### src/rtl/feeder_pkg.sv
// Shared definitions for the instruction-memory feeder: FSM encoding and defaults.
package feeder_pkg;

    localparam int unsigned AW_DEFAULT = 6;
    localparam logic [31:0] NOP_INSTR  = 32'h0000_0000;

    typedef enum logic [1:0] {
        ST_LOAD  = 2'd0,
        ST_RUN   = 2'd1,
        ST_FAULT = 2'd2
    } state_t;

endpackage

### src/rtl/imem_ram.sv
// Program buffer: 32-bit wide, synchronous write port, asynchronous read port.
module imem_ram #(
    parameter int unsigned AW = 6
) (
    input  logic          clk,
    input  logic          we,
    input  logic [AW-1:0] wr_addr,
    input  logic [31:0]   wr_data,
    input  logic [AW-1:0] rd_addr,
    output logic [31:0]   rd_data
);

    localparam int unsigned DEPTH = 1 << AW;

    logic [31:0] mem [DEPTH];

    always_ff @(posedge clk) begin
        if (we) begin
            mem[wr_addr] <= wr_data;
        end
    end

    assign rd_data = mem[rd_addr];

endmodule

### src/rtl/imem_feeder.sv
// Instruction-side responder: loads a program over valid/ready, then serves
// zero-latency fetches to a single-cycle CPU and halts it on a bad PC.
module imem_feeder
    import feeder_pkg::*;
#(
    parameter int unsigned AW       = AW_DEFAULT,
    parameter logic [31:0] NOP_WORD = NOP_INSTR
) (
    input  logic          clk,
    input  logic          rst,
    input  logic          load_valid,
    input  logic [31:0]   load_data,
    input  logic          load_last,
    output logic          load_ready,
    input  logic          reload,
    input  logic [31:0]   pc,
    output logic [31:0]   instruction,
    output logic          cpu_run,
    output logic          fault,
    output logic          trunc,
    output logic [AW:0]   prog_len
);

    localparam logic [AW-1:0] LAST_PTR = '1;

    state_t        state;
    logic [AW-1:0] wr_ptr;
    logic [AW-1:0] index;
    logic [31:0]   rd_data;
    logic          fetch_ok;
    logic          accept;
    logic          we;

    assign index  = pc[AW+1:2];
    assign accept = (state == ST_LOAD) && load_valid && load_ready;
    // A word arriving together with reload belongs to the discarded program.
    assign we     = accept && !reload;

    imem_ram #(.AW(AW)) u_ram (
        .clk     (clk),
        .we      (we),
        .wr_addr (wr_ptr),
        .wr_data (load_data),
        .rd_addr (index),
        .rd_data (rd_data)
    );

    always_comb begin
        fetch_ok = (pc[1:0] == 2'b00) && ({1'b0, index} < prog_len)
                   && (pc[31:AW+2] == '0);
    end

    // Fetch response must be combinational: the CPU consumes it in the same cycle.
    always_comb begin
        instruction = NOP_WORD;
        cpu_run     = 1'b0;
        if ((state == ST_RUN) && fetch_ok) begin
            instruction = rd_data;
            cpu_run     = 1'b1;
        end
    end

    always_ff @(posedge clk) begin
        if (rst || reload) begin
            state      <= ST_LOAD;
            wr_ptr     <= '0;
            prog_len   <= '0;
            fault      <= 1'b0;
            trunc      <= 1'b0;
            load_ready <= 1'b1;
        end else begin
            case (state)
                ST_LOAD: begin
                    if (accept) begin
                        wr_ptr   <= wr_ptr + AW'(1);
                        prog_len <= prog_len + (AW+1)'(1);
                        if (load_last) begin
                            state      <= ST_RUN;
                            load_ready <= 1'b0;
                        end else if (wr_ptr == LAST_PTR) begin
                            state      <= ST_RUN;
                            load_ready <= 1'b0;
                            trunc      <= 1'b1;
                        end
                    end
                end
                ST_RUN: begin
                    if (!fetch_ok) begin
                        state <= ST_FAULT;
                        fault <= 1'b1;
                    end
                end
                ST_FAULT: begin
                end
                default: begin
                    state      <= ST_LOAD;
                    load_ready <= 1'b1;
                end
            endcase
        end
    end

endmodule

### config.mk
export PLATFORM = asap7
export DESIGN_NAME = imem_feeder
export DESIGN_NICKNAME = d
export VERILOG_FILES = /design/src/rtl/feeder_pkg.sv /design/src/rtl/imem_ram.sv /design/src/rtl/imem_feeder.sv
export SDC_FILE = /design/constraint.sdc
export NUM_CORES = 2
export LEC_CHECK = 0
export BUFFER_PORTS_ARGS = -buffer_cell BUFx2_ASAP7_75t_R
export CAP_MARGIN = 20
export CORE_ASPECT_RATIO = 1.75
export CORE_UTILIZATION = 40
export CORNER = TC
export CTS_CLUSTER_DIAMETER = 25
export DETAILED_ROUTE_END_ITERATION = 6
export GPL_ROUTABILITY_DRIVEN = 0
export GPL_TIMING_DRIVEN = 0
export SYNTH_ARGS = -nofsm -noshare
export SYNTH_HDL_FRONTEND = slang
export SYNTH_HIERARCHICAL = 1
export SYNTH_MINIMUM_KEEP_SIZE = 0
export SYNTH_SLANG_ARGS = --single-unit
### constraint.sdc
# times in ps, capacitances in fF
create_clock -name clk -period 1095 [get_ports clk]
set_clock_uncertainty 20 [all_clocks]
set_input_delay 109.5 -clock clk [delete_from_list [all_inputs] [get_ports clk]]
set_output_delay 109.5 -clock clk [all_outputs]
set_load 0.5 [all_outputs]
### asap7_excerpts/config.mk
# Excerpt of asap7/config.mk
# A value set with ?= is a default, which the design's own settings replace.
export DONT_USE_CELLS          = *x1p*_ASAP7* *xp*_ASAP7*
export DONT_USE_CELLS          += SDF* ICG*
export IO_PLACER_H             ?= M4
export IO_PLACER_V             ?= M5
export MIN_ROUTING_LAYER       ?= M2
export MIN_CLK_ROUTING_LAYER   ?= M4
export MAX_ROUTING_LAYER       ?= M7
### asap7_excerpts/tech.lef
# Excerpt of asap7/lef/asap7_tech_1x_201209.lef
LAYER M1
  TYPE ROUTING ;
  DIRECTION VERTICAL ;
  PITCH 0.036 ;
  WIDTH 0.018 ;
END M1
LAYER M2
  TYPE ROUTING ;
  DIRECTION HORIZONTAL ;
  WIDTH 0.018 ;
  PITCH 0.045 0.036 ;
END M2
LAYER M3
  TYPE ROUTING ;
  DIRECTION VERTICAL ;
  PITCH 0.036 ;
  WIDTH 0.018 ;
END M3
LAYER M4
  TYPE ROUTING ;
  DIRECTION HORIZONTAL ;
  PITCH 0.048 ;
  WIDTH 0.024 ;
END M4
LAYER M5
  TYPE ROUTING ;
  DIRECTION VERTICAL ;
  PITCH 0.048 ;
  WIDTH 0.024 ;
END M5
LAYER M6
  TYPE ROUTING ;
  DIRECTION HORIZONTAL ;
  PITCH 0.064 ;
  WIDTH 0.032 ;
END M6
LAYER M7
  TYPE ROUTING ;
  DIRECTION VERTICAL ;
  PITCH 0.064 ;
  WIDTH 0.032 ;
  TYPE ROUTING ;
  DIRECTION VERTICAL ;
END M7
# Excerpt of asap7/lef/asap7sc7p5t_28_R_1x_220121a.lef
SITE asap7sc7p5t
  CLASS CORE ;
  SIZE 0.054 BY 0.270 ;
END asap7sc7p5t
### asap7_excerpts/setRC.tcl
# Excerpt of asap7/setRC.tcl
# Resistance in kohm and capacitance in fF, per um of wire. Final timing uses extracted values instead.
set_layer_rc -layer M2 -resistance 4.62311E-02 -capacitance 1.84542E-01
set_layer_rc -layer M3 -resistance 3.63251E-02 -capacitance 1.53955E-01
set_layer_rc -layer M4 -resistance 2.03083E-02 -capacitance 1.89434E-01
set_layer_rc -layer M5 -resistance 1.93005E-02 -capacitance 1.71593E-01
set_layer_rc -layer M6 -resistance 1.18619E-02 -capacitance 1.76146E-01
set_layer_rc -layer M7 -resistance 1.25311E-02 -capacitance 1.47030E-01
set_wire_rc -signal -resistance 3.23151E-02 -capacitance 1.73323E-01
set_wire_rc -clock -resistance 5.13971E-02 -capacitance 1.44549E-01
### asap7_excerpts/cells.lib
/* Excerpt of the cell library that the flow read, with its values unchanged. It holds, for a
   selection of cell families, the type with the most instances after synthesis. Some cells of the
   worst setup path after synthesis are included. Some of that path's arcs have their delay table,
   in full. Where several tables fit an arc's edges, the slowest sets its delay; tables that set no
   delay on this path are left out. The other tables are samples, cut to their first index points.
   All files have the units and conditions of the first. Everything else is left out. */
/* asap7/lib/NLDM/asap7sc7p5t_AO_RVT_TT_nldm_211120.lib.gz */
library (asap7sc7p5t_AO_RVT_TT_nldm_211120) {
  delay_model : table_lookup;
  capacitive_load_unit (1,ff);
  leakage_power_unit : "1pW";
  time_unit : "1ps";
  voltage_unit : "1V";
  nom_temperature : 25;
  nom_voltage : 0.7;
  operating_conditions (PVT_0P7V_25C) {
    process : 1;
    temperature : 25;
    voltage : 0.7;
  }
  power_lut_template (power_template_7x7_x1) {
    variable_1 : input_transition_time;
    variable_2 : total_output_net_capacitance;
  }
  cell (AO21x1_ASAP7_75t_R) {
    area : 0.08748;
    leakage_power () {
      value : 121.333;
    }
    pin (Y) {
      direction : output;
      function : "(A1 * A2) + (B)";
      internal_power () {
        related_pin : "B";
        when : "(!A1 * !A2)";
        rise_power (power_template_7x7_x1) {
          index_1 ("5, 10, 20");
          index_2 ("0.72, 1.44");
          values ( \
            "0.101072, 0.105126", \
            "0.096912, 0.100737", \
            "0.092836, 0.0960597" \
          );
        }
      }
    }
    pin (A1) {
      direction : input;
      capacitance : 0.556025;
    }
    pin (A2) {
      direction : input;
      capacitance : 0.57002;
    }
    pin (B) {
      direction : input;
      capacitance : 0.570737;
    }
  }
}
/* asap7/lib/NLDM/asap7sc7p5t_INVBUF_RVT_TT_nldm_220122.lib.gz */
library (asap7sc7p5t_INVBUF_RVT_TT_nldm_211120) {
  lu_table_template (delay_template_7x7_x1) {
    variable_1 : input_net_transition;
    variable_2 : total_output_net_capacitance;
  }
  cell (BUFx3_ASAP7_75t_R) {
    area : 0.08748;
    pin (Y) {
      direction : output;
      function : "A";
      timing () {
        related_pin : "A";
        timing_sense : positive_unate;
        timing_type : combinational;
        cell_rise (delay_template_7x7_x1) {
          index_1 ("5, 10, 20, 40, 80, 160, 320");
          index_2 ("1.44, 2.88, 5.76, 11.52, 23.04, 46.08, 92.16");
          values ( \
            "15.3359, 17.743, 21.9643, 29.8402, 45.2127, 75.7325, 136.685", \
            "17.108, 19.5031, 23.7218, 31.6066, 46.9681, 77.5072, 138.462", \
            "20.3993, 22.7706, 26.961, 34.7612, 50.1283, 80.6707, 141.619", \
            "25.6271, 28.069, 32.3295, 40.228, 55.5787, 85.9752, 146.954", \
            "32.6833, 35.2581, 39.5581, 47.4627, 62.842, 93.3083, 154.336", \
            "41.9449, 44.8229, 49.3642, 57.2867, 72.6131, 103.187, 164.469", \
            "53.6869, 56.99, 62.0785, 70.2437, 85.4655, 115.86, 176.886" \
          );
        }
      }
    }
    pin (A) {
      direction : input;
      capacitance : 0.62959;
    }
  }
}
/* asap7/lib/NLDM/asap7sc7p5t_OA_RVT_TT_nldm_211120.lib.gz */
library (asap7sc7p5t_OA_RVT_TT_nldm_211120) {
  lu_table_template (delay_template_7x7_x1) {
    variable_1 : input_net_transition;
    variable_2 : total_output_net_capacitance;
  }
  cell (OA211x2_ASAP7_75t_R) {
    area : 0.11664;
    pin (Y) {
      direction : output;
      function : "(A1 * B * C) + (A2 * B * C)";
      timing () {
        related_pin : "B";
        timing_sense : positive_unate;
        timing_type : combinational;
        when : "(A1 * A2 * C)";
        cell_fall (delay_template_7x7_x1) {
          index_1 ("5, 10, 20, 40, 80, 160, 320");
          index_2 ("1.44, 2.88, 5.76, 11.52, 23.04, 46.08, 92.16");
          values ( \
            "35.09, 39.0991, 45.5272, 56.2338, 75.6081, 113.393, 188.486", \
            "36.8354, 40.8781, 47.2683, 57.9714, 77.4708, 115.231, 190.341", \
            "40.1358, 44.159, 50.5925, 61.3056, 80.8182, 118.601, 193.693", \
            "47.7278, 51.6978, 58.1822, 68.9126, 88.4301, 126.244, 201.343", \
            "61.6576, 65.7377, 72.195, 82.9658, 102.491, 140.269, 215.308", \
            "82.877, 87.5061, 94.5731, 105.796, 125.486, 163.275, 238.28", \
            "113.474, 118.779, 126.622, 138.773, 158.961, 196.839, 271.905" \
          );
        }
      }
    }
    pin (A1) {
      direction : input;
      capacitance : 0.488092;
    }
    pin (A2) {
      direction : input;
      capacitance : 0.516908;
    }
    pin (B) {
      direction : input;
      capacitance : 0.393812;
    }
    pin (C) {
      direction : input;
      capacitance : 0.404454;
    }
  }
}
/* asap7/lib/NLDM/asap7sc7p5t_SEQ_RVT_TT_nldm_220123.lib */
library (asap7sc7p5t_SEQ_RVT_TT_nldm_220123) {
  power_lut_template (passive_power_template_7x1) {
    variable_1 : input_transition_time;
  }
  cell (DFFHQNx1_ASAP7_75t_R) {
    area : 0.2916;
    leakage_power () {
      value : 229.737;
    }
    pin (QN) {
      direction : output;
      function : "IQN";
    }
    pin (CLK) {
      direction : input;
      capacitance : 0.474736;
      internal_power () {
        when : "(!D * !QN)";
        fall_power (passive_power_template_7x1) {
          index_1 ("5, 10, 20");
          values ( \
            "0.573837, 0.570405, 0.564506" \
          );
        }
      }
    }
    pin (D) {
      direction : input;
      capacitance : 0.558822;
    }
    ff (IQN,IQNN) {
      clocked_on : "CLK";
      next_state : "!D";
    }
  }
}
/* asap7/lib/NLDM/asap7sc7p5t_SIMPLE_RVT_TT_nldm_211120.lib.gz */
library (asap7sc7p5t_SIMPLE_RVT_TT_nldm_211120) {
  cell (NOR2x1_ASAP7_75t_R) {
    area : 0.08748;
    leakage_power () {
      value : 82.0628;
    }
    pin (Y) {
      direction : output;
      function : "(!A * !B)";
    }
    pin (A) {
      direction : input;
      capacitance : 1.00136;
    }
    pin (B) {
      direction : input;
      capacitance : 1.01718;
    }
  }
}
# Word level (Yosys, flattened, before mapping)
# Memory sizes are Yosys's and may differ from the RTL's.
# Index checks and enable logic that the tools add are counted.
classes:
  addsub: 2
  magnitude_cmp: 1
  n_eq_ne: 6
  mux: 13
  n_bitwise: 4
  n_reduce_logical: 17
ops:
  columns: ["op", "count"]
  rows:
  - ["$mux 32", 1]
  - ["$logic_not 24->1", 1]
  - ["$mux 2", 4]
  - ["$reduce_and 4->1", 2]
  - ["$add 7x1->7 const B", 1]
  - ["$lt 6x7->1", 1]
  - ["$add 6x1->6 const B", 1]
  - ["$eq 6x6->1 const B", 1]
  - ["$logic_and 1x1->1", 6]
  - ["$mux 1", 6]
  - ["$pmux 2 s3", 1]
  - ["$logic_not 2->1", 2]
  - ["$ne 2x2->1 const B", 2]
  - ["$not 1->1", 4]
  - ["$reduce_and 2->1", 2]
  - ["$ne 3x2->1 const B", 1]
  - ["$reduce_and 3->1", 1]
  - ["$eq 2x1->1 const B", 1]
  - ["$eq 2x2->1 const B", 1]
  - ["$pmux 1 s2", 1]
  - ["$reduce_or 2->1", 1]
  - ["$logic_not 1->1", 1]
  - ["$logic_or 1x1->1", 1]
totals:
  reg_bits: 18
  ramBits: 2048
  in_bits: 69
  out_inout_bits: 43
  elab_cells: 50
  mem_count: 1
mem_list:
  columns: ["memory", "words", "word_bits", "read_ports", "rd_clocked_by_memory_dff", "write_ports", "line_no", "source"]
  rows:
  - ["u_ram.mem", 64, 32, 1, 0, 1, "imem_ram.sv:15", "logic [31:0] mem [DEPTH];"]

# Logic depth before layout (Yosys ltp)
logic_depth:
  ltp_word: 6
  ltp_mapped: 11
  depth_no_buf: 8

# By module
# Netlist, hierarchy kept.
by_module_without_submodules:
  columns: ["module", "instances", "cells_per_inst", "area_per_inst_um2"]
  rows:
  - ["imem_ram", 1, 10683, 1357.325]
  - ["imem_feeder", 1, 150, 19.741]

# Worst setup path before layout
# OpenSTA, ideal clock, no wires.
synth_path:
  path_type: "input-to-output"
  startpoint: "input port pc[2]"
  endpoint: "output port instruction[11]"
  t_arrival_ps: 374.3
  required_ps: 965.5
  slack_ps: 591.2
  stages: 10
  n_path_buf: 4
  cell_sequence: "BUFx6f -> BUFx12f -> BUFx6f -> BUFx3 -> NAND2x1 -> OA211x2 -> OR5x1 -> AO21x1 -> OA211x2 -> AND2x4"
synth_via:
  word_cells_on_any_way: 6
  cone_classes: "1 x order compare; 1 x mux; 3 x reduce/logical; 1 x memory"
synth_rtl:
  columns: ["item", "line_no", "source"]
  rows:
  - ["from (decl)", "imem_feeder.sv:16", "input logic [31:0] pc,"]
  - ["$mem_v2 64x32", null, null]
  - ["named net rd_data[11]", "imem_feeder.sv:29", "logic [31:0] rd_data;"]
  - ["$mux 32", "imem_feeder.sv:57", "if ((state == ST_RUN) && fetch_ok) begin"]
  - ["to (decl)", "imem_feeder.sv:17", "output logic [31:0] instruction,"]
# The timed path passes the listed nets, and every way through them passes these cells.

# Worst setup path in the final report
layout_path:
  startpoint: "input port pc[3]"
  endpoint: "output port instruction[1]"
# Same word-level chain as after synthesis.

# Cells and area after synthesis, for the excerpt's cell types
synth_cells_by_type:
  columns: ["cell", "count", "total_area_um2"]
  rows:
  - ["AO21x1", 2218, 194.031]
  - ["NOR2x1", 2069, 180.996]
  - ["DFFHQNx1", 2066, 602.446]
  - ["OA211x2", 827, 96.461]
  - ["BUFx3", 63, 5.511]
  - ["types not in the excerpt (38)", 3590, 297.622]
  - ["total", 10833, 1377.066]

# Cell delays on the worst setup path before layout
# OpenSTA, ideal clock, no wires.
synth_path_start:
  path_type: "input-to-output"
  port_arrival_ps: 109.5
synth_path_arcs:
  columns: ["cell", "pins", "edges", "in_slew_ps", "fanout", "output_load_fF", "arc_delay_ps"]
  rows:
  - ["BUFx6f", "A->Y", "rise->rise", 0.0, 10, 11.24, 19.4]
  - ["BUFx12f", "A->Y", "rise->rise", 20.7, 10, 18.86, 25.8]
  - ["BUFx6f", "A->Y", "rise->rise", 20.0, 10, 6.22, 22.5]
  - ["BUFx3", "A->Y", "rise->rise", 13.6, 10, 8.95, 29.2]
  - ["NAND2x1", "B->Y", "rise->fall", 30.2, 1, 0.40, 10.0]
  - ["OA211x2", "C->Y", "fall->fall", 11.3, 1, 0.47, 36.3]
  - ["OR5x1", "D->Y", "fall->fall", 12.3, 1, 0.55, 45.2]
  - ["AO21x1", "A1->Y", "fall->fall", 15.0, 1, 0.39, 21.4]
  - ["OA211x2", "B->Y", "fall->fall", 8.0, 1, 1.00, 34.9]
  - ["AND2x4", "A->Y", "fall->fall", 14.1, 1, 0.50, 20.0]
synth_capture:
  t_arrival_ps: 374.3
  required_ps: 965.5
  slack_ps: 591.2

==> impl_results.md <==
- Comb power frac: 11.7%
- DRC viols: 0
- Master of the slowest instance on the critical path: BUFx2_ASAP7_75t_R
- Unique masters post-synth: 43
- Flop2flop setup slack: 494 ps
- Final Instance Count excl. Fillers: ~12000
- Clock sink count: 2066
- Internal power: 3.59 mW
- Total nets after synthesis: between 10000 and 15000
- Post-synth top flop: DFFHQNx1_ASAP7_75t_R
- Largest vdd supply drop: 2.26 mV
- Cell occurring most often along the worst timing path: BUFx3_ASAP7_75t_R
- Post-cts gate resize count: 0
- Clock power frac: 41.1%
- Worst slew margin relative to its limit: between 20% and 30%
- Cts bufs inserted: 99
- Number of vias per cell: 10.4
- # setup viols final: 0
- FF-to-FF End: u_ram/mem[46][16]
- Gate count after technology mapping: between 10000 and 15000
- Top Ports: between 100 and 150
- Beginning of the critical path: pc[3]
- Syn-to-layout area delta: 6.30%
- Post-CTS Setup Repair Bufs: 0
- Clock-pin slew of the registers on the worst-case setup and hold paths: roughly 21 ps
- Critical Path Fanout Max: 10
- Total of fill cells in the finished design: 16700
- Die Footprint: 3690 µm²
- Standard-cell row count: 287
- Element type at the critical path end: output port
- Total vias in the final route: 123000
- Number of placed instances, taps included: 11600
- Post-detailed-placement half-perimeter wirelength: 58600 µm
- Total area of multi-input combinational cells: about 660 µm²
- Pwr/cell area: 3320 nW/µm²
- Launching point of the worst reg2reg path: state[1]
- Clock period minus final worst setup slack: 867 ps
- Worst-Skew Late Latency: approximately 130 ps
- Sum of negative setup slack: 0 ps
- Final Routed Wirelength: 79900 µm
- Clock root buffer: BUFx16f_ASAP7_75t_R
- Number of global-route vias before repair: 93800
- Leakage power: roughly 1400 nW
- Transition time of the tightest slew-check pin: 241 ps
- Ys Warns: 33
- Clock Tree Buf Depth: 3
- Final Slew Violations: 0
- Min-delay worst type: in2reg
- Signal arrival time at the worst endpoint: 737 ps
- Switching part of the total: roughly a quarter
- CP Data Required Time: between 900 and 1000 ps
- Sequential cell fraction of total power: 47.2%
- Launching element type of the critical path: input pin
- Horizontal extent of the die: 46.4 µm
- Combined global-route utilization of all metal layers: 24.8%
- Async S/R FF share, synth: 0%
- Run status: completed
- Number of buffers added on ports: 79
- Yosys reg bits: 2066
- Seq. cell area: around 600 µm²
- Path type of the worst setup path: in2out
- Share of the yosys chip area belonging to registers: 43.7%
- Floorplan Core Area: 3430 µm²
- Initial Util: 40.1%
- Average wire length per cell after detail routing: 6.76 µm
- Number of nets with antenna violations after routing: 0
- Stage delay of the slowest cell on the critical path: 87 ps
- Period utilization: 79.2%
- Ordered list of cells on the worst path: BUFx2, BUFx3, BUFx3, BUFx3, BUFx3, BUFx2, AOI211x1, OA211x2, OA211x2, AND2x2, BUFx2
- Number of hold violations in the final report: 0
- Fraction of final layout cells with drive strength greater than 1: between 20% and 30%
- Cell area after synthesis: 1380 µm²
- Deepest level of the CTS H-tree: 3
- CTS tree: built
- Starting DRC count in detailed routing: between 3000 and 4000
- Capturing instance or port of the critical path: instruction[1]
- First-pass DRT Iterations: 6
- Syn avg cell area: 0.127 µm²
- Achievable Freq: 1.15 GHz
- Power spent charging and discharging nets: 1.27 mW
- Antenna Cells: 0
- Reg2Reg Depth: 11
- Y dimension of the die: 79.6 µm
- Pin count of the biggest net entering global routing: 28
- Total global routing overflow: 0
- Setup repair after global routing missed its margin: false
- Global-route wire length before repair: 96200 µm
- Nets@finish: 11100
- Max_cap viols: 0
==> placed cells by master, fill, tap and decap left out, types with 16 or more instances in the layout <==
cell                     n
AO21x1_ASAP7_75t_R    2218
NOR2x1_ASAP7_75t_R    2069
DFFHQNx1_ASAP7_75t_R  2066
BUFx2_ASAP7_75t_R     1059
NAND2x1_ASAP7_75t_R    836
OA211x2_ASAP7_75t_R    827
INVx1_ASAP7_75t_R      704
AND2x2_ASAP7_75t_R     198
OR4x1_ASAP7_75t_R      179
OR2x2_ASAP7_75t_R      157
BUFx24_ASAP7_75t_R     115
AOI211x1_ASAP7_75t_R   110
OA21x2_ASAP7_75t_R      83
BUFx3_ASAP7_75t_R       63
AO33x2_ASAP7_75t_R      47
AND3x1_ASAP7_75t_R      43
OAI21x1_ASAP7_75t_R     39
OR3x1_ASAP7_75t_R       38
AND2x4_ASAP7_75t_R      29
OR5x1_ASAP7_75t_R       24
BUFx4f_ASAP7_75t_R      23
OA33x2_ASAP7_75t_R      21
AO221x1_ASAP7_75t_R     18
INVx3_ASAP7_75t_R       17
AOI21x1_ASAP7_75t_R     16
BUFx6f_ASAP7_75t_R      16
==> cell families (layout without fill, tap and decap cells) <==
kind of cell	count (synthesis)	in the layout	share of synthesized area [%]
DFF	2066	2066	43.7
adders and majority gates	1	1	0.00953
buffers and inverters	1767	2043	8.21
xor gates and xnor gates	6	6	0.0699
AOI/OAI and AO/OA	3400	3400	24.7
and+or+nand+nor	3593	3593	23.2
==> flip-flops by register name (all words and copies together), names as in the netlist <==
name        flops
u_ram/mem    2048
fault           1
state           2
wr_ptr          6
prog_len        7
load_ready      1
trunc           1
==> how the worst min path moves through the flow <==
| stage | start | endpoint | slack, ps | cells past startpoint |
|---|---|---|---|---|
| floorplan | fault | fault | 30 | 1 |
| global placement | fault | fault | 32 | 1 |
| detailed placement | fault | fault | 32 | 1 |
| CTS | pc[15] | state[1] | 0.7 | 5 |
| global route | load_data[10] | u_ram/mem[3][10] | 26 | 2 |
| finish | load_data[10] | u_ram/mem[3][10] | 32 | 2 |
==> repair_timing <==
item,in CTS,in global routing
hold buffers,15,0
hold endpoints to repair,8,0
setup endpoints to repair,0,0
==> power by group through the flow <==
stage	clock, mW	combinational, mW	sequential [mW]
after floorplan	0	0.294	2.38
after global placement	0	0.521	2.38
after detailed placement	0	0.521	2.38
after CTS	1.97	0.523	2.30
after global routing	2.03	0.537	2.29
final	2.00	0.568	2.30
==> layout make-up <==
cell class | count | share of cell area [%]
plain buffers | 1061 | 5.61
clock inverters | 34 | 0.249
inverters | 706 | 2.11
well taps | 718 | 1.43
repair buffers | 94 | 0.468
multi-input cells | 7000 | 45.2
flip-flops and latches | 2066 | 41.2
clock buffers | 148 | 3.78
==> metal layers <==
layer,vias up,global-route usage [%],wire [µm]
M7,-,0.300,137
M6,39,0.106,368
M5,354,26.8,14500
M4,4543,13.5,13100
M3,15400,45.9,34000
M2,66600,37.6,17800
M1,36400,-,-
==> cells in the mapped netlist (all sizes together) (43+ instances only) <==
cell | instances | area [µm²]
AO21 | 2218 | 194
NOR2 | 2070 | 181
DFFHQN | 2066 | 602
BUF | 1061 | 82.1
NAND2 | 836 | 73.1
OA211 | 827 | 96.5
INV | 706 | 30.9
AND2 | 227 | 21.5
OR4 | 179 | 18.3
OR2 | 157 | 13.7
AOI211 | 110 | 19.2
OA21 | 83 | 8.47
AO33 | 47 | 6.85
AND3 | 43 | 3.76
==> stage by stage <==
stage / area, µm² / worst slack [ps] / hold WS, ps / power [mW] / util [%]
global route: 1460 / 271 / 25.8 / 4.86 / 42.7
floorplan: 1380 / 591 / 30.2 / 2.67 / -
finish: 1460 / 228 / 32.3 / 4.87 / 42.7
CTS: 1460 / 288 / 0.703 / 4.79 / 42.7
detailed placement: 1400 / 288 / 32.1 / 2.90 / 40.9
global placement: 1400 / 288 / 32.0 / 2.90 / 40.9
==> critical path, delay by kind of cell <==
family                 cells  cell delay (ps)
buffers and inverters      7              321
AND/OR/NAND/NOR            1               25
AO/OA/AOI/OAI              3              194
No activity file was read; power rests on OpenSTA's default activity.
